$ cat config.mk
export PLATFORM = ihp-sg13g2
export DESIGN_NAME = uart_mem_loader
export DESIGN_NICKNAME = d
export VERILOG_FILES = /design/src/rtl/loader_pkg.sv /design/src/rtl/word_assembler.sv /design/src/rtl/uart_mem_loader.sv
export SDC_FILE = /design/constraint.sdc
export NUM_CORES = 1
export LEC_CHECK = 0
export BUFFER_PORTS_ARGS = -buffer_cell sg13g2_buf_2
export CORE_MARGIN = 35
export CORE_UTILIZATION = 50
export DETAILED_ROUTE_END_ITERATION = 10
export HOLD_SLACK_MARGIN = 0.06
export PLACE_DENSITY = 0.78
export SYNTH_ARGS = -nofsm -noshare
export SYNTH_HDL_FRONTEND = slang
export SYNTH_HIERARCHICAL = 1
export SYNTH_SLANG_ARGS = --single-unit
$ cat constraint.sdc
create_clock -name clock -period 1.3 [get_ports clock]
set_input_delay 0.13 -clock clock [delete_from_list [all_inputs] [get_ports clock]]
set_output_delay 0.13 -clock clock [all_outputs]
set_load 0.005 [all_outputs]
$ cat src/rtl/loader_pkg.sv
// Shared definitions for the UART memory loader and the data memory it feeds.
package loader_pkg;

    typedef enum logic [1:0] {
        ST_IDLE    = 2'd0,
        ST_COLLECT = 2'd1,
        ST_WRITE   = 2'd2,
        ST_FINISH  = 2'd3
    } state_t;

    localparam int MEM_WORD_ADDR_BITS = 14;
    localparam int BYTES_PER_WORD     = 4;

endpackage

$ cat src/rtl/word_assembler.sv
// Packs an incoming byte stream little-endian into 32-bit words and flags the
// cycle on which the fourth byte of a word arrives.
module word_assembler
    import loader_pkg::*;
(
    input  logic        clock,
    input  logic        reset,
    input  logic        clear,
    input  logic        byte_valid,
    input  logic [7:0]  byte_data,
    output logic [31:0] word,
    output logic        word_complete
);

    logic [1:0] byte_idx;

    always_ff @(posedge clock or posedge reset) begin
        if (reset) begin
            byte_idx <= '0;
            word     <= '0;
        end else if (clear) begin
            byte_idx <= '0;
        end else if (byte_valid) begin
            word[8*byte_idx +: 8] <= byte_data;
            byte_idx              <= byte_idx + 2'd1;
        end
    end

    // Fires with the last byte so the controller can enter its write cycle on the same edge.
    assign word_complete = byte_valid && (byte_idx == 2'(BYTES_PER_WORD - 1));

endmodule

$ cat src/rtl/uart_mem_loader.sv
// Memory write engine: turns the UART RX byte stream into one-cycle word writes
// on the data memory port, with an idle timeout that aborts unfinished loads.
module uart_mem_loader
    import loader_pkg::*;
#(
    parameter int unsigned LOAD_WORDS     = 16384,
    parameter logic [31:0] BASE_ADDR      = 32'h0000_0000,
    parameter int unsigned TIMEOUT_CYCLES = 1_000_000
) (
    input  logic        clock,
    input  logic        reset,
    input  logic        start,
    input  logic [7:0]  rx_data,
    input  logic        rx_valid,
    output logic [31:0] mem_address,
    output logic [31:0] mem_write_data,
    output logic        mem_write,
    output logic        busy,
    output logic        done,
    output logic        timeout,
    output logic [14:0] word_count
);

    localparam int CW = MEM_WORD_ADDR_BITS + 1;

    state_t      state, state_next;
    logic        accept;
    logic        word_complete;
    logic        start_ok;
    logic        tmo_hit;
    logic        last_word;
    logic [31:0] tmo_cnt;

    assign start_ok  = (state == ST_IDLE) && start;
    assign tmo_hit   = (state == ST_COLLECT) && !rx_valid && (tmo_cnt == 32'(TIMEOUT_CYCLES - 1));
    assign last_word = (word_count == CW'(LOAD_WORDS - 1));

    word_assembler u_word_assembler (
        .clock         (clock),
        .reset         (reset),
        .clear         (start_ok),
        .byte_valid    (accept),
        .byte_data     (rx_data),
        .word          (mem_write_data),
        .word_complete (word_complete)
    );

    always_ff @(posedge clock or posedge reset) begin
        if (reset) state <= ST_IDLE;
        else       state <= state_next;
    end

    always_comb begin
        state_next = state;
        case (state)
            ST_IDLE:    if (start_ok) state_next = ST_COLLECT;
            ST_COLLECT: begin
                if (word_complete)  state_next = ST_WRITE;
                else if (tmo_hit)   state_next = ST_IDLE;
            end
            ST_WRITE:   state_next = last_word ? ST_FINISH : ST_COLLECT;
            ST_FINISH:  state_next = ST_IDLE;
            default:    state_next = ST_IDLE;
        endcase
    end

    // Bytes landing during the write cycle already belong to the next word.
    always_comb begin
        busy      = (state != ST_IDLE);
        mem_write = (state == ST_WRITE);
        accept    = rx_valid && ((state == ST_COLLECT) || (state == ST_WRITE));
    end

    always_ff @(posedge clock or posedge reset) begin
        if (reset) begin
            word_count <= '0;
            done       <= 1'b0;
            timeout    <= 1'b0;
            tmo_cnt    <= '0;
        end else begin
            if (start_ok) begin
                word_count <= '0;
                done       <= 1'b0;
                timeout    <= 1'b0;
            end
            if (state == ST_WRITE)  word_count <= word_count + 1'b1;
            if (state == ST_FINISH) done <= 1'b1;
            if (tmo_hit)            timeout <= 1'b1;
            if ((state == ST_COLLECT) && !rx_valid) tmo_cnt <= tmo_cnt + 32'd1;
            else                                    tmo_cnt <= '0;
        end
    end

    assign mem_address = BASE_ADDR + 32'({word_count, 2'b00});

endmodule

$ cat ihp-sg13g2_excerpts/config.mk
# Some lines of ihp-sg13g2/config.mk
# A value set with ?= is a default, which the design's own settings replace.
export DONT_USE_CELLS += \
sg13g2_lgcp_1 \
sg13g2_sighold \
sg13g2_slgcp_1 \
sg13g2_dfrbp_2
export CORE_MARGIN ?= 17.5
export PLACE_DENSITY ?= 0.65
export MIN_ROUTING_LAYER    ?= Metal2
export MAX_ROUTING_LAYER    ?= Metal5
$ cat ihp-sg13g2_excerpts/tech.lef
# Some lines of ihp-sg13g2/lef/sg13g2_tech.lef
LAYER Metal1
  TYPE ROUTING ;
  DIRECTION HORIZONTAL ;
  PITCH 0.42 ;
  WIDTH 0.16 ;
END Metal1
LAYER Metal2
  TYPE ROUTING ;
  DIRECTION VERTICAL ;
  PITCH 0.48 ;
  WIDTH 0.20 ;
END Metal2
LAYER Metal3
  TYPE ROUTING ;
  DIRECTION HORIZONTAL ;
  PITCH 0.42 ;
  WIDTH 0.20 ;
END Metal3
LAYER Metal4
  TYPE ROUTING ;
  DIRECTION VERTICAL ;
  PITCH 0.48 ;
  WIDTH 0.20 ;
END Metal4
LAYER Metal5
  TYPE ROUTING ;
  DIRECTION HORIZONTAL ;
  PITCH 0.42 ;
  WIDTH 0.20 ;
END Metal5
# Some lines of ihp-sg13g2/lef/sg13g2_stdcell.lef
SITE CoreSite
  CLASS CORE ;
  SIZE 0.48 BY 3.78 ;
END CoreSite
$ cat ihp-sg13g2_excerpts/setRC.tcl
# Some lines of ihp-sg13g2/setRC.tcl
# Resistance in kohm and capacitance in pF, per um of wire. Final timing uses extracted values instead.
set_layer_rc -layer Metal2 -resistance 2.53519E-03 -capacitance 1.69121E-04
set_layer_rc -layer Metal3 -resistance 1.54329E-03 -capacitance 1.82832E-04
set_layer_rc -layer Metal4 -resistance 6.31424E-04 -capacitance 1.66454E-04
set_layer_rc -layer Metal5 -resistance 6.84051E-04 -capacitance 8.57431E-05
set_wire_rc -signal -resistance 2.07259E-03 -capacitance 1.73072E-04
set_wire_rc -clock -resistance 2.48603E-03 -capacitance 1.44812E-04
$ cat ihp-sg13g2_excerpts/cells.lib
/* An excerpt, not the whole library; the values are those that the flow read. Cells: for some kinds
   of gate, the type with the most total area after synthesis of run 1. It also covers part of the
   worst setup path after layout of run 1. Some of that path's arcs have their delay table, with
   only the index points near the path's slews and loads. Where several tables fit an arc's edges,
   the slowest sets its delay; tables that set no delay on this path are left out. Other cells,
   attributes and tables are omitted. */
/* ihp-sg13g2/lib/sg13g2_stdcell_typ_1p20V_25C.lib */
library (sg13g2_stdcell_typ_1p20V_25C) {
  delay_model : table_lookup;
  capacitive_load_unit (1,pf);
  leakage_power_unit : "1pW";
  time_unit : "1ns";
  voltage_unit : "1V";
  input_threshold_pct_fall : 50;
  input_threshold_pct_rise : 50;
  nom_temperature : 25;
  nom_voltage : 1.2;
  output_threshold_pct_fall : 50;
  output_threshold_pct_rise : 50;
  slew_lower_threshold_pct_fall : 20;
  slew_lower_threshold_pct_rise : 20;
  slew_upper_threshold_pct_fall : 80;
  slew_upper_threshold_pct_rise : 80;
  operating_conditions (sg13g2_stdcell_typ_1p20V_25C) {
    process : 1;
    temperature : 25;
    voltage : 1.2;
  }
  lu_table_template (TIMING_DELAY_7x7ds1) {
    variable_1 : input_net_transition;
    variable_2 : total_output_net_capacitance;
  }
  cell (sg13g2_and4_2) {
    area : 16.3296;
    pin (X) {
      direction : "output";
      function : "(A*B*C*D)";
      max_capacitance : 0.6;
      timing () {
        related_pin : "C";
        timing_sense : positive_unate;
        timing_type : combinational;
        cell_rise (TIMING_DELAY_7x7ds1) {
          index_1 ("0.0186, 0.0966, 0.174, 0.3294");
          index_2 ("0.001, 0.0468, 0.078");
          values ( \
            "0.164102, 0.26281, 0.310518", \
            "0.193103, 0.292539, 0.340481", \
            "0.216531, 0.317117, 0.364783", \
            "0.254728, 0.358528, 0.406767" \
          );
        }
      }
    }
    pin (A) {
      direction : "input";
      capacitance : 0.00237367;
    }
    pin (B) {
      direction : "input";
      capacitance : 0.00249258;
    }
    pin (C) {
      direction : "input";
      capacitance : 0.00249039;
    }
    pin (D) {
      direction : "input";
      capacitance : 0.0024971;
    }
  }
  cell (sg13g2_buf_1) {
    area : 7.2576;
    cell_leakage_power : 110.317;
    pin (X) {
      direction : "output";
      function : "A";
      max_capacitance : 0.3;
    }
    pin (A) {
      direction : "input";
      capacitance : 0.00226339;
    }
  }
  cell (sg13g2_buf_2) {
    area : 9.072;
    pin (X) {
      direction : "output";
      function : "A";
      max_capacitance : 0.6;
      timing () {
        related_pin : "A";
        timing_sense : positive_unate;
        timing_type : combinational;
        cell_fall (TIMING_DELAY_7x7ds1) {
          index_1 ("0.0186, 0.0966, 0.174");
          index_2 ("0.001, 0.0468");
          values ( \
            "0.0610477, 0.122568", \
            "0.0973287, 0.160149", \
            "0.121182, 0.185907" \
          );
        }
      }
    }
    pin (A) {
      direction : "input";
      capacitance : 0.00261926;
    }
  }
  cell (sg13g2_buf_4) {
    area : 14.5152;
    pin (X) {
      direction : "output";
      function : "A";
      max_capacitance : 1.2;
      timing () {
        related_pin : "A";
        timing_sense : positive_unate;
        timing_type : combinational;
        cell_fall (TIMING_DELAY_7x7ds1) {
          index_1 ("0.0186, 0.0966");
          index_2 ("0.001, 0.0936");
          values ( \
            "0.0624446, 0.126646", \
            "0.0998451, 0.165055" \
          );
        }
      }
    }
    pin (A) {
      direction : "input";
      capacitance : 0.00370215;
    }
  }
  cell (sg13g2_dfrbpq_1) {
    area : 48.9888;
    cell_leakage_power : 510.516;
    pin (Q) {
      direction : "output";
      function : "IQ";
      max_capacitance : 0.3;
      timing () {
        related_pin : "CLK";
        timing_sense : non_unate;
        timing_type : rising_edge;
        cell_rise (TIMING_DELAY_7x7ds1) {
          index_1 ("0.0186, 0.0966");
          index_2 ("0.001, 0.0234");
          values ( \
            "0.156312, 0.221556", \
            "0.193883, 0.259702" \
          );
        }
      }
    }
    pin (CLK) {
      direction : "input";
      capacitance : 0.00276968;
    }
    pin (D) {
      direction : "input";
      capacitance : 0.00141962;
    }
    pin (RESET_B) {
      direction : "input";
      capacitance : 0.00508666;
    }
    ff (IQ,IQN) {
      clear : "RESET_B'";
      clocked_on : "CLK";
      next_state : "D";
    }
  }
  cell (sg13g2_mux2_1) {
    area : 18.144;
    cell_leakage_power : 246.339;
    pin (X) {
      direction : "output";
      function : "(!S*A0)+(S*A1)";
      max_capacitance : 0.3;
      timing () {
        related_pin : "S";
        timing_sense : negative_unate;
        timing_type : combinational;
        when : "(A0 * !A1)";
        cell_fall (TIMING_DELAY_7x7ds1) {
          index_1 ("0.0186, 0.0966, 0.174");
          index_2 ("0.001, 0.0234");
          values ( \
            "0.138607, 0.204684", \
            "0.171992, 0.237997", \
            "0.193266, 0.259153" \
          );
        }
      }
    }
    pin (A0) {
      direction : "input";
      capacitance : 0.00278055;
    }
    pin (A1) {
      direction : "input";
      capacitance : 0.00288461;
    }
    pin (S) {
      direction : "input";
      capacitance : 0.00505031;
    }
  }
  cell (sg13g2_nand3_1) {
    area : 9.072;
    pin (Y) {
      direction : "output";
      function : "!(A*B*C)";
      max_capacitance : 0.3;
      timing () {
        related_pin : "C";
        timing_sense : negative_unate;
        timing_type : combinational;
        cell_fall (TIMING_DELAY_7x7ds1) {
          index_1 ("0.0186, 0.0966");
          index_2 ("0.001, 0.0234, 0.039");
          values ( \
            "0.0571511, 0.192513, 0.285443", \
            "0.0828929, 0.223763, 0.317191" \
          );
        }
      }
    }
    pin (A) {
      direction : "input";
      capacitance : 0.00287977;
    }
    pin (B) {
      direction : "input";
      capacitance : 0.00300949;
    }
    pin (C) {
      direction : "input";
      capacitance : 0.00297917;
    }
  }
  cell (sg13g2_nor3_1) {
    area : 9.072;
    pin (Y) {
      direction : "output";
      function : "!(A+B+C)";
      max_capacitance : 0.3;
      timing () {
        related_pin : "A";
        timing_sense : negative_unate;
        timing_type : combinational;
        cell_rise (TIMING_DELAY_7x7ds1) {
          index_1 ("0.0186, 0.0966");
          index_2 ("0.001, 0.0234, 0.039");
          values ( \
            "0.0767666, 0.275602, 0.412142", \
            "0.10234, 0.302984, 0.439952" \
          );
        }
      }
    }
    pin (A) {
      direction : "input";
      capacitance : 0.00301098;
    }
    pin (B) {
      direction : "input";
      capacitance : 0.00302226;
    }
    pin (C) {
      direction : "input";
      capacitance : 0.00289876;
    }
  }
}
### Word level (Yosys, flattened, before mapping)

Cells that the tools add are included.

| word-level totals | value |
|---|---|
| latch bits | 0 |
| word-level logic and storage cells | 51 |
| memories kept | 0 |
| bits of input ports | 12 |
| output and inout bits | 83 |
| memory bits (read-only) | 0 |
| bits in writable memories | 0 |
| flip-flop bits (word level) | 85 |

| cells by class | value |
|---|---|
| div/mod/pow operators | 0 |
| equal/unequal tests | 8 |
| add/subtract/negate cells | 4 |
| order comparisons | 0 |
| multiplexer cells | 14 |
| multiply operators | 0 |
| reductions and logical operators | 15 |
| bitwise logic cells | 1 |
| shifts and indexed selects | 2 |

Operators with widths:

| operator | count |
|---|---|
| $neg 5->34 | 1 |
| $shift 8x34->32 const A | 1 |
| $shiftx 8x34->32 | 1 |
| $add 32x1->32 const B | 1 |
| $bwmux 32 | 1 |
| $eq 32x20->1 const B | 1 |
| $mux 32 | 1 |
| $mux 15 | 2 |
| $add 15x1->15 const B | 1 |
| $eq 15x14->1 const B | 1 |
| $mux 2 | 6 |
| $reduce_bool 2->1 | 5 |
| $pmux 2 s4 | 1 |
| $eq 2x2->1 const B | 3 |
| $logic_and 1x1->1 | 5 |
| $reduce_and 2->1 | 2 |
| $mux 1 | 3 |
| $ne 3x2->1 const B | 1 |
| $add 2x1->2 const B | 1 |
| $eq 2x1->1 const B | 1 |
| $logic_not 2->1 | 1 |
| $ne 2x2->1 const B | 1 |
| $logic_not 1->1 | 1 |
| $logic_or 1x1->1 | 1 |
| $not 1->1 | 1 |

### Longest topological paths before layout

Gate-level depths: netlist of run 1.

| logic depth | value |
|---|---|
| word-level depth | 6 |
| gate-level depth with buffers | 9 |
| gate-level depth less buffers | 7 |

### Hierarchy

Netlist of run 1, hierarchy kept.

Modules (own cells, without submodules):

| module | instances | area an instance (µm²) | seq. area each (µm²) | cells an instance |
|---|---|---|---|---|
| uart_mem_loader | 1 | 5,303.4 | 2,498.4 | 341 |
| word_assembler | 1 | 2,436.7 | 1,665.6 | 82 |

### Worst setup path before layout of run 1

No wires, ideal clock.

| timing path | value |
|---|---|
| path type | reg-to-reg |
| start point | register state[0] |
| end point | register u_word_assembler.word[24] |
| stages on the path, launching flop included | 10 |
| library setup time | 0.122 ns |
| buffers on the path | 2 |
| data arrival time | 1.206 ns |
| required time | 1.178 ns |
| slack | -0.028 ns |
| cell sequence | dfrbpq_1 > nand2b_1 > inv_1 > buf_1 > o21ai_1 > inv_1 > nor2b_2 > and3_1 > buf_8 > mux2_1 |

| on the way | value |
|---|---|
| longest elaborated chain between the ends | 4 |
| elaborated cells on any way between the ends | 8 |
| classes of those cells | eq/ne: 2; bitwise: 1; reduce/logical: 5 |

RTL lines:

| what | line | RTL |
|---|---|---|
| from (decl) | uart_mem_loader.sv:26 | `state_t state, state_next;` |
| from (signal assigned) | uart_mem_loader.sv:50 | `else state <= state_next;` |
| $eq 2x2->1 | - |  |
| net mem_write | uart_mem_loader.sv:17 | `output logic mem_write,` |
| $logic_or 1x1->1 | uart_mem_loader.sv:71 | `accept = rx_valid && ((state == ST_COLLECT) \|\| (state == ST_WRITE));` |
| $logic_and 1x1->1 | uart_mem_loader.sv:71 |  |
| net accept | uart_mem_loader.sv:27 | `logic accept;` |
| $reduce_and 2->1 (no line) | - |  |
| to (signal, indexed assignment) | word_assembler.sv:24 | `word[8*byte_idx +: 8] <= byte_data;` |
| to (decl) | word_assembler.sv:11 | `output logic [31:0] word,` |

The timed path passes the listed nets, and every way through them passes these cells.
A chain may end at the register's enable or synchronous reset.

### Final worst setup path of run 1

| timing path | value |
|---|---|
| start point | register tmo_cnt[6] |
| end point | register tmo_cnt[31] |

| on the way | value |
|---|---|
| longest elaborated chain between the ends | 2 |

RTL lines:

| what | line | RTL |
|---|---|---|
| from (decl) | uart_mem_loader.sv:32 | `logic [31:0] tmo_cnt;` |
| from (signal assigned) | uart_mem_loader.sv:89 | `if ((state == ST_COLLECT) && !rx_valid) tmo_cnt <= tmo_cnt + 32'd1;` |
| $add 32x1->32 | uart_mem_loader.sv:89 |  |
| $mux 32 | uart_mem_loader.sv:89 |  |

Every way passes these cells.

### Cells and area after synthesis of run 1, for the excerpt's cell types

Instances and area:

| cell | count | total area (µm²) |
|---|---|---|
| dfrbpq_1 | 85 | 4,164.0 |
| mux2_1 | 45 | 816.5 |
| buf_1 | 40 | 290.3 |
| nand3_1 | 12 | 108.9 |
| nor3_1 | 10 | 90.7 |
| buf_2 | 5 | 45.4 |
| buf_4 | 3 | 43.5 |
| and4_2 | 1 | 16.3 |
| other types (26) | 222 | 2,164.5 |
| total | 423 | 7,740.1 |

### Slew, load and delay along the final worst setup path of run 1

Loads are pin plus wire capacitance. Wire resistance can move a delay away from a plain table lookup.

| launch | value |
|---|---|
| path type | reg-to-reg |
| clock arrival at the launching flip-flop | 0.3332 ns |

Arcs:

| cell | timing arc | transitions | input wire delay (ns) | slew at the input (ns) | fanout | load (pF) | cell delay (ns) | arrival at the output (ns) |
|---|---|---|---|---|---|---|---|---|
| dfrbpq_1 | CLK->Q | rise->rise | 0.0000 | 0.0349 | 5 | 0.0225 | 0.2266 | 0.5599 |
| and4_2 | C->X | rise->rise | 0.0001 | 0.0981 | 4 | 0.0202 | 0.2352 | 0.7952 |
| nand3_1 | C->Y | rise->fall | 0.0002 | 0.0735 | 1 | 0.0047 | 0.0983 | 0.8937 |
| buf_4 | A->X | fall->fall | 0.0000 | 0.0776 | 8 | 0.0432 | 0.1199 | 1.0136 |
| buf_2 | A->X | fall->fall | 0.0005 | 0.0475 | 8 | 0.0338 | 0.1186 | 1.1326 |
| nor3_1 | A->Y | fall->rise | 0.0004 | 0.0639 | 1 | 0.0072 | 0.1466 | 1.2797 |
| mux2_1 | S->X | rise->fall | 0.0001 | 0.1431 | 1 | 0.0031 | 0.1908 | 1.4706 |

| end of the path | value |
|---|---|
| data arrival time | 1.4706 ns |
| required time | 1.5180 ns |
| slack | 0.0474 ns |

==> reports/qor.yml, run 1 <==
status:
  outcome: "finished, violations left"
  violations: "fanout limit"
floorplanning:
  dieArea_sq_um: 37800
  fp-row-count: 32
  pin_count: 95
  core_sq_um: 15000
  die_w_microns: 194
  fp.dieH_microns: 194
  floorplan.initialDensity_pct: 51.5
  nWellTaps: 0
timing:
  maxSlewHeadroom_pct: 82.5
  fin_skew_ns: 0.00572
  fmax_mhz: 798
  period_minus_slack_ns: 1.25
  fanout_violations: 1
  worst_slew_pin_slew_ns: 0.440
  min_period_over_period_pct: 96.4
  setup_viol: 0
  hold_viol: 0
  slew_viol_final: 0
finish:
  design_area_sq_um: 9190
  final_common_cell: "buf_2"
  layout-drive-gt1-share_pct: 21.2
  layout_common_cells: "buf_2, dfrbpq_1, buf_1, mux2_1, nor2_1"
  utilization_pct: 61.1
  n_antenna_cell: 0
  syn_to_final_growth_pct: 18.8
  layout.nets: 564
pwr:
  power.density_nw_per_um2: 842
  vdd_drop_max_v: 0.0118
  total_leakage_power_nw: 429
critical_path:
  worstSetupStartpointType: "flop"
  regToRegEndpoint: "tmo_cnt[31]"
  end_kind: "flop"
  crit_end: "tmo_cnt[31]"
  path_class: "reg -> reg"
  path_max_fanout: 8
  worstPathRequired_ns: 1.52
  reg2reg_setup_slack_ns: 0.05
  critPathLaunch: "tmo_cnt[6]"
  reg2regPathDepth: 6
  crit_arrival_ns: 1.47
  r2r-start: "tmo_cnt[6]"
yosys:
  synthesis.area_sq_um: 7740
  synth_seq_area_share_pct: 53.8
  syn_avg_cell_area_sq_um: 18.3
  ys.warnings.count: 4
  ys.flop_type: "dfrbpq_1"
  synth_cell_types: 34
  synthCells: 423
  synth-seq-cells: 85
detailed_routing:
  wl_metal2_microns: 9140
  route.metal3.wl_microns: 6860
  routed-via-count: 3419
  wl_microns: 16500
  drc: 0
  first_pass_iters: 4
  wl_per_cell_microns: 29.5
  vias_per_cell: 6.09
  initialDrtViolationCount: 192
  antenna_left: 0
  dr_wl_metal4_microns: 537
clocking:
  cts_buffers: 17
  clk_latency_ns: 0.34
  clkTransAtPathRegs_ns: 0.04
  cts.sinks: 85
  cts_tree: "built"
  cts_buffer_depth: 2
  htree_levels: 4
  root_buffer: "buf_4"
grt:
  grt_pass1_vias: 3390
  grt_max_degree: 17
  grt_usage_pct: 5.72
  grt_overflow: 0
  grt_first_pass_wirelength_microns: 24700
  antenna_found_initial: 0
place:
  placed_area_sq_um: 8570
  io_buffers: 77
  place_congestion: 0.550
  hpwl_microns: 12600
flow_run:
  cap_violations: 0
min_path:
  hold_class: "in -> reg"
cells in the mapped netlist (2+ instances only):
library cell / instances / share of area (%)
dfrbpq_1: 85 / 54
mux2_1: 45 / 11
buf_1: 40 / 3.8
nor2_1: 37 / 3.5
inv_1: 23 / 1.6
o21ai_1: 23 / 2.7
nand2_1: 21 / 2.0
nand4_1: 17 / 2.4
and2_1: 16 / 1.9
a21oi_1: 12 / 1.4
nand3_1: 12 / 1.4
nor3_1: 10 / 1.2
xor2_1: 10 / 1.9
nor4_1: 8 / 1.1
or3_1: 8 / 1.3
and3_1: 7 / 1.1
and4_1: 7 / 1.3
xnor2_1: 7 / 1.3
buf_2: 5 / 0.59
a21o_1: 4 / 0.66
nand2b_1: 4 / 0.47
a22oi_1: 3 / 0.42
buf_4: 3 / 0.56
buf_8: 3 / 0.91
nand3b_1: 3 / 0.49
or4_1: 2 / 0.38
state kept, by name (all words and copies together), names as in the netlist:
signal / flops
done: 1
state: 2
timeout: 1
tmo_cnt: 32
u_word_assembler/byte_idx: 2
u_word_assembler/word: 32
word_count: 15
power breakdown:
group	switching [mW]	internal [mW]	total [mW]
Combinational	0.672	0.797	1.47
Clock	0.693	0.954	1.65
Sequential	0.254	4.37	4.62
critical path: stages, from the launching register on:
cell	delay, ns
dfrbpq_1	0.23
and4_2	0.24
nand3_1	0.10
buf_4	0.12
buf_2	0.12
nor3_1	0.15
mux2_1	0.19
final cells by class:
| class | instances | area [sq um] |
|---|---|---|
| Fill cell | 741 | 5840 |
| Multi-Input combinational cell | 263 | 3000 |
| Inverter | 23 | 129 |
| Clock inverter | 11 | 59.9 |
| Clock buffer | 17 | 392 |
| Sequential cell | 85 | 4170 |
| Tie cell | 17 | 123 |
| Timing Repair Buffer | 145 | 1320 |
how the worst min path moves through the flow:
| stage | from | depth (start not counted) | to |
|---|---|---|---|
| global placement | tmo_cnt[0] | 1 | tmo_cnt[0] |
| detailed placement | timeout | 2 | timeout |
| finish | start | 4 | timeout |
| global route | start | 4 | timeout |
| floorplan | rx_data[0] | 1 | u_word_assembler/word[24] |
| CTS | start | 4 | timeout |
layer usage:
| metal | vias up | part of all wire, % | track usage, % |
|---|---|---|---|
| Metal5 | - | 0 | 0 |
| Metal4 | 0 | 3.2 | 0 |
| Metal3 | 89 | 41 | 8.61 |
| Metal2 | 1576 | 55 | 14.9 |
| Metal1 | 1754 | - | - |
cells by family after synthesis:
family          share of synthesized area, %
simple gates                            19.8
flops                                   53.8
buf+inv                                 7.43
mux                                     10.5
compound gates                          5.18
xor+xnor                                3.19
other cells                           0.0938
metrics by stage:
stage / setup TNS [ns] / power (mW) / hold WS [ns] / cells / worst slack [ns]
floorplan: 0 / 5.33 / 0.259 / 439 / 0.0196
global placement: 0 / 6.01 / 0.296 / 524 / 0.0793
detailed placement: -0.590 / 6.08 / 0.294 / 524 / -0.0886
CTS: 0 / 7.75 / 0.0871 / 560 / 0.0153
global route: -0.0180 / 8.06 / 0.0889 / 561 / -0.00787
finish: 0 / 7.74 / 0.0926 / 561 / 0.0474
repair_timing:
action / CTS / global route
setup endpoints to repair: 9 / 36
resized for setup: 4 / 7
hold buffers: 8 / 0
setup buffers: 0 / 1
hold endpoints to repair: 32 / 0
Power figures use the tool's default switching activity.
==> run 2: changes to the inputs <==
- CORE_MARGIN: 35 -> 17
==> run 2 against run 1 <==
Combinational power about the same. Non-clock buffer count rose by 4. The flow still finishes with violations (fanout limit). Final area rose by 1.3%. Via count down 1.3%. Die area down 34%. Critical path depth stayed put. Power is 0.30% lower.
==> reports/qor.yml, run 2 (synthesized netlist as in run 1, its figures left out) <==
finish:
  utilization_pct: 62.1
  layout_common_cells: "dfrbpq_1, buf_2, buf_1, mux2_1, nor2_1"
  design_area_sq_um: 9310
  fillers: 719
  layout.nets: 568
  syn_to_final_growth_pct: 20.3
  largestRegisters: "tmo_cnt: 32 flops, u_word_assembler/word: 32 flops, word_count: 15 flops"
  final_common_cell: "dfrbpq_1"
  multi_input_area_sq_um: 3040
  layout-drive-gt1-share_pct: 21.8
  n_antenna_cell: 0
  seqCellArea_sq_um: 4170
status:
  violations: "fanout limit"
  outcome: "finished, violations left"
place:
  io_buffers: 77
  placed_area_sq_um: 8590
  hpwl_microns: 10900
  place_congestion: 0.536
critical_path:
  crit_arrival_ns: 1.48
  crit_path_max_incr_delay_ns: 0.23
  reg2reg_setup_slack_ns: 0.04
  cp_slowest_cell: "and4_2"
  path_cells: "and4_2, nand3_1, buf_4, buf_1, nor3_1, mux2_1"
  path_delay_family: "simple AND/OR/NAND/NOR gates"
  end_kind: "flop"
  path_max_fanout: 8
  worstSetupStartpointType: "flop"
  worstPathRequired_ns: 1.51
  path_class: "reg -> reg"
  cp_num_buf_inv: 2
pwr:
  power.internal_mw: 6.14
  total_leakage_power_nw: 420
  seqPwrFrac_pct: 60.1
  swShare_pct: 20.4
  p_sw_mw: 1.58
  pwr-share-comb_pct: 18.7
  vdd_drop_max_v: 0.0205
  power.density_nw_per_um2: 829
  clockPowerShare_pct: 21.2
timing:
  hold_viol: 0
  whs_ns: 0.133
  fmax_mhz: 793
  period_minus_slack_ns: 1.26
  min_period_over_period_pct: 97.0
  fanout_violations: 1
  worst_slew_pin_slew_ns: 0.255
  maxSlewHeadroom_pct: 89.8
  slew_viol_final: 0
  fin_skew_ns: 0.00850
  setup_tns_ns: 0
  setup_viol: 0
clocking:
  cts.sinks: 85
  cts_buffer_depth: 2
  cts_tree: "built"
  clk_latency_ns: 0.34
  htree_levels: 4
  root_buffer: "buf_4"
  cts_buffers: 17
  clkTransAtPathRegs_ns: 0.04
grt:
  grt_max_degree: 17
  grt_pass1_vias: 3499
  grt_usage_pct: 8.03
  grt_first_pass_wirelength_microns: 23700
  antenna_found_initial: 0
  grt_overflow: 0
detailed_routing:
  antenna_left: 0
  first_pass_iters: 4
  vias_per_cell: 5.97
  wl_microns: 14800
  initialDrtViolationCount: 235
  routed-via-count: 3374
  drc: 0
  wl_per_cell_microns: 26.2
min_path:
  hold_class: "in -> async"
floorplanning:
  floorplan.initialDensity_pct: 51.7
  nWellTaps: 0
  fp-row-count: 32
  core_sq_um: 15000
  pin_count: 95
  fp.dieH_microns: 158
  dieArea_sq_um: 25100
  die_w_microns: 158
flow_run:
  cap_violations: 0
==> run 2: path summary, 6_finish.rpt <==
path,startpoint,to,depth (start not counted)
setup / recovery,tmo_cnt[2],tmo_cnt[25],6
hold / removal,reset,u_word_assembler/word[26],2
setup reg to reg,tmo_cnt[2],tmo_cnt[25],6
hold reg to reg,tmo_cnt[0],tmo_cnt[0],1
max in group asynchronous,reset,tmo_cnt[1],3
min in group clock,rx_valid,timeout,5
==> run 2: area by class of cell <==
type,instances,area share [%]
sequential,85,44.8
multi-input combinational,263,32.7
timing repair buffer,149,15.0
clock buffer,17,4.21
inverter,23,1.34
tie,17,1.33
clock inverter,11,0.643
==> run 2: stage by stage <==
stage / cells / setup slack (ns) / power, mW
floorplan: 439 / 0.0196 / 5.33
global placement: 523 / 0.0457 / 5.97
detailed placement: 523 / -0.0312 / 6.03
CTS: 562 / 0.00507 / 7.70
global route: 565 / -0.0279 / 8.02
finish: 565 / 0.0385 / 7.71
==> run 2: worst reg2reg max path, stage by stage (launching register included) <==
cell and delay (ns):
dfrbpq_1 0.21, and4_2 0.23, nand3_1 0.14, buf_4 0.14, buf_1 0.11, nor3_1 0.13, mux2_1 0.18
==> run 2: repair_timing <==
item,4_1_cts,5_1_grt
endpoints found under the setup margin,16,20
setup buffers,3,3
endpoints found under the hold margin,32,0
resized for setup,1,15
hold buffers,8,0
pin swaps,0,2
==> run 2: layer usage <==
metal | vias up | wire (microns) | part of all wire (%) | GRT usage, %
Metal5 | - | 5 | 0.034 | 0
Metal1 | 1754 | - | - | -
Metal2 | 1552 | 8600 | 58 | 21.9
Metal4 | 2 | 290 | 2.0 | 0.0716
Metal3 | 66 | 5890 | 40 | 11.5
==> run 2: power by group through the flow <==
stage	sequential, mW	clock, mW	combinational (mW)
final	4.63	1.64	1.44
after detailed placement	4.65	0	1.38
after floorplan	4.61	0	0.723
after global routing	4.68	1.76	1.58
after CTS	4.62	1.66	1.43
after global placement	4.63	0	1.34
==> run 3: changes to the inputs <==
- CTS_CLUSTER_SIZE: unset -> 4
- PLACE_DENSITY: 0.78 -> unset
- PLACE_DENSITY_LB_ADDON: unset -> 0.15
==> run 3 against run 2 <==
The run still ends with fanout limit unresolved. Clock power about the same. Power decreased by 0.93%. Sequential share of layout area increased by 0.052 points. Non-clock buffer count increased by 4. Combinational power decreased by 3%. Global-route usage decreased by 0.42 points. Maximum frequency increased by 2.7%. Cell count increased by 0.71%. Sequential power about the same. Critical path depth unchanged.
==> reports/qor.yml, run 3 (synthesized netlist as in run 1, its figures left out) <==
pwr:
  finalPower_mw: 7.64
  vdd_drop_max_v: 0.0133
  power.density_nw_per_um2: 822
  total_leakage_power_nw: 417
place:
  placed_area_sq_um: 8570
  place_congestion: 0.511
  hpwl_microns: 10500
  dp_slack_ns: -0.0931
  io_buffers: 77
clocking:
  cts_tree: "built"
  cts_buffer_depth: 2
  cts_buffers: 17
  clkTransAtPathRegs_ns: 0.04
  root_buffer: "buf_4"
  cts.sinks: 85
  clk_latency_ns: 0.33
  htree_levels: 4
finish:
  syn_to_final_growth_pct: 20.1
  layout-drive-gt1-share_pct: 21.8
  layout.nets: 572
  layout_common_cells: "buf_2, dfrbpq_1, buf_1, mux2_1, nor2_1"
  design_area_sq_um: 9300
  final_common_cell: "buf_2"
  n_antenna_cell: 0
  largestRegisters: "tmo_cnt: 32 flops, u_word_assembler/word: 32 flops, word_count: 15 flops"
timing:
  slew_viol_final: 0
  hold_viol: 0
  fin_skew_ns: 0.00359
  maxSlewHeadroom_pct: 90.2
  fin_ws_ns: 0.0718
  fanout_violations: 1
  whs_ns: 0.0791
  fmax_mhz: 814
  period_minus_slack_ns: 1.23
  setup_viol: 0
  worst_slew_pin_slew_ns: 0.245
  min_period_over_period_pct: 94.5
min_path:
  hold_class: "in -> reg"
  min-delay-start: "start"
  hold_path_depth: 3
  holdPathEnd: "state[0]"
detailed_routing:
  wl_metal2_microns: 7630
  routed-via-count: 3326
  route.metal3.wl_microns: 5920
  dr_wl_metal4_microns: 285
  vias_per_cell: 5.85
  wl_microns: 13800
  first_pass_iters: 4
  initialDrtViolationCount: 254
  antenna_left: 0
  wl_per_cell_microns: 24.3
  drc: 0
grt:
  use_metal3_pct: 11.7
  grt_overflow: 0
  grt_pass1_vias: 3445
  grt_first_pass_wirelength_microns: 22500
  metal4_usage_pct: 0
  grt-busiest-layer: "Metal2"
  grt_max_degree: 17
  grtUsagemetal2_pct: 19.7
  grt_usage_pct: 7.62
  antenna_found_initial: 0
floorplanning:
  dieArea_sq_um: 25100
  floorplan.initialDensity_pct: 51.7
  nWellTaps: 0
  fp-row-count: 32
  core_sq_um: 15000
  die_w_microns: 158
  pin_count: 95
  fp.dieH_microns: 158
status:
  outcome: "finished, violations left"
  violations: "fanout limit"
critical_path:
  path_max_fanout: 7
  regToRegEndpoint: "tmo_cnt[30]"
  reg2regPathDepth: 6
  r2r-start: "tmo_cnt[2]"
  crit_arrival_ns: 1.44
  worstSetupStartpointType: "flop"
  reg2reg_setup_slack_ns: 0.07
  path_class: "reg -> reg"
  worstPathRequired_ns: 1.51
  end_kind: "flop"
flow_run:
  cap_violations: 0
run 3: report_power, final:
part	internal (mW)	switching (mW)
logic	0.804	0.591
registers	4.37	0.246
clock network	0.952	0.682
total	6.12	1.52
run 3: repair_timing:
action / 4_1_cts / 5_1_grt
endpoints found under the hold margin: 32 / 0
resized for setup: 1 / 13
setup buffers: 4 / 4
endpoints found under the setup margin: 17 / 23
pin swaps: 0 / 3
hold buffers: 8 / 0
gates cloned: 0 / 0
run 3: through the flow:
stage	std cells	util, %	setup TNS [ns]
floorplan	439	-	0
global placement	525	57.2	-0.137
detailed placement	525	57.2	-1.27
CTS	565	61.4	0
global route	569	62.1	-0.0293
finish	569	62.1	0
run 3: routing by layer:
layer | share of wire, % | up-vias
Metal5 | 0 | -
Metal4 | 2.1 | 0
Metal3 | 43 | 54
Metal2 | 55 | 1509
Metal1 | - | 1763
run 3: how the worst max path moves through the flow:
stage                from                         to  cells after the start
2_1_floorplan    state[0]  u_word_assembler/word[24]                      9
4_1_cts        tmo_cnt[0]                tmo_cnt[14]                      5
6_report       tmo_cnt[2]                tmo_cnt[30]                      6
3_5_place_dp     state[0]  u_word_assembler/word[21]                      6
3_3_place_gp     state[0]  u_word_assembler/word[12]                      6
5_1_grt        tmo_cnt[2]                tmo_cnt[23]                      6
run 3: cell type report:
class,count,area [sq um]
Clock buffer,17,392
Sequential cell,85,4170
Timing Repair Buffer,153,1390
Inverter,23,125
Tie cell,17,123
Clock inverter,11,59.9
Multi-Input combinational cell,263,3040
Fill cell,732,5680
run 3: worst max-delay path: stages, from the launching register on:
cell and delay (ns):
dfrbpq_1 0.20, and4_1 0.20, nand3_1 0.17, buf_4 0.14, buf_1 0.08, nor3_1 0.14, mux2_1 0.19
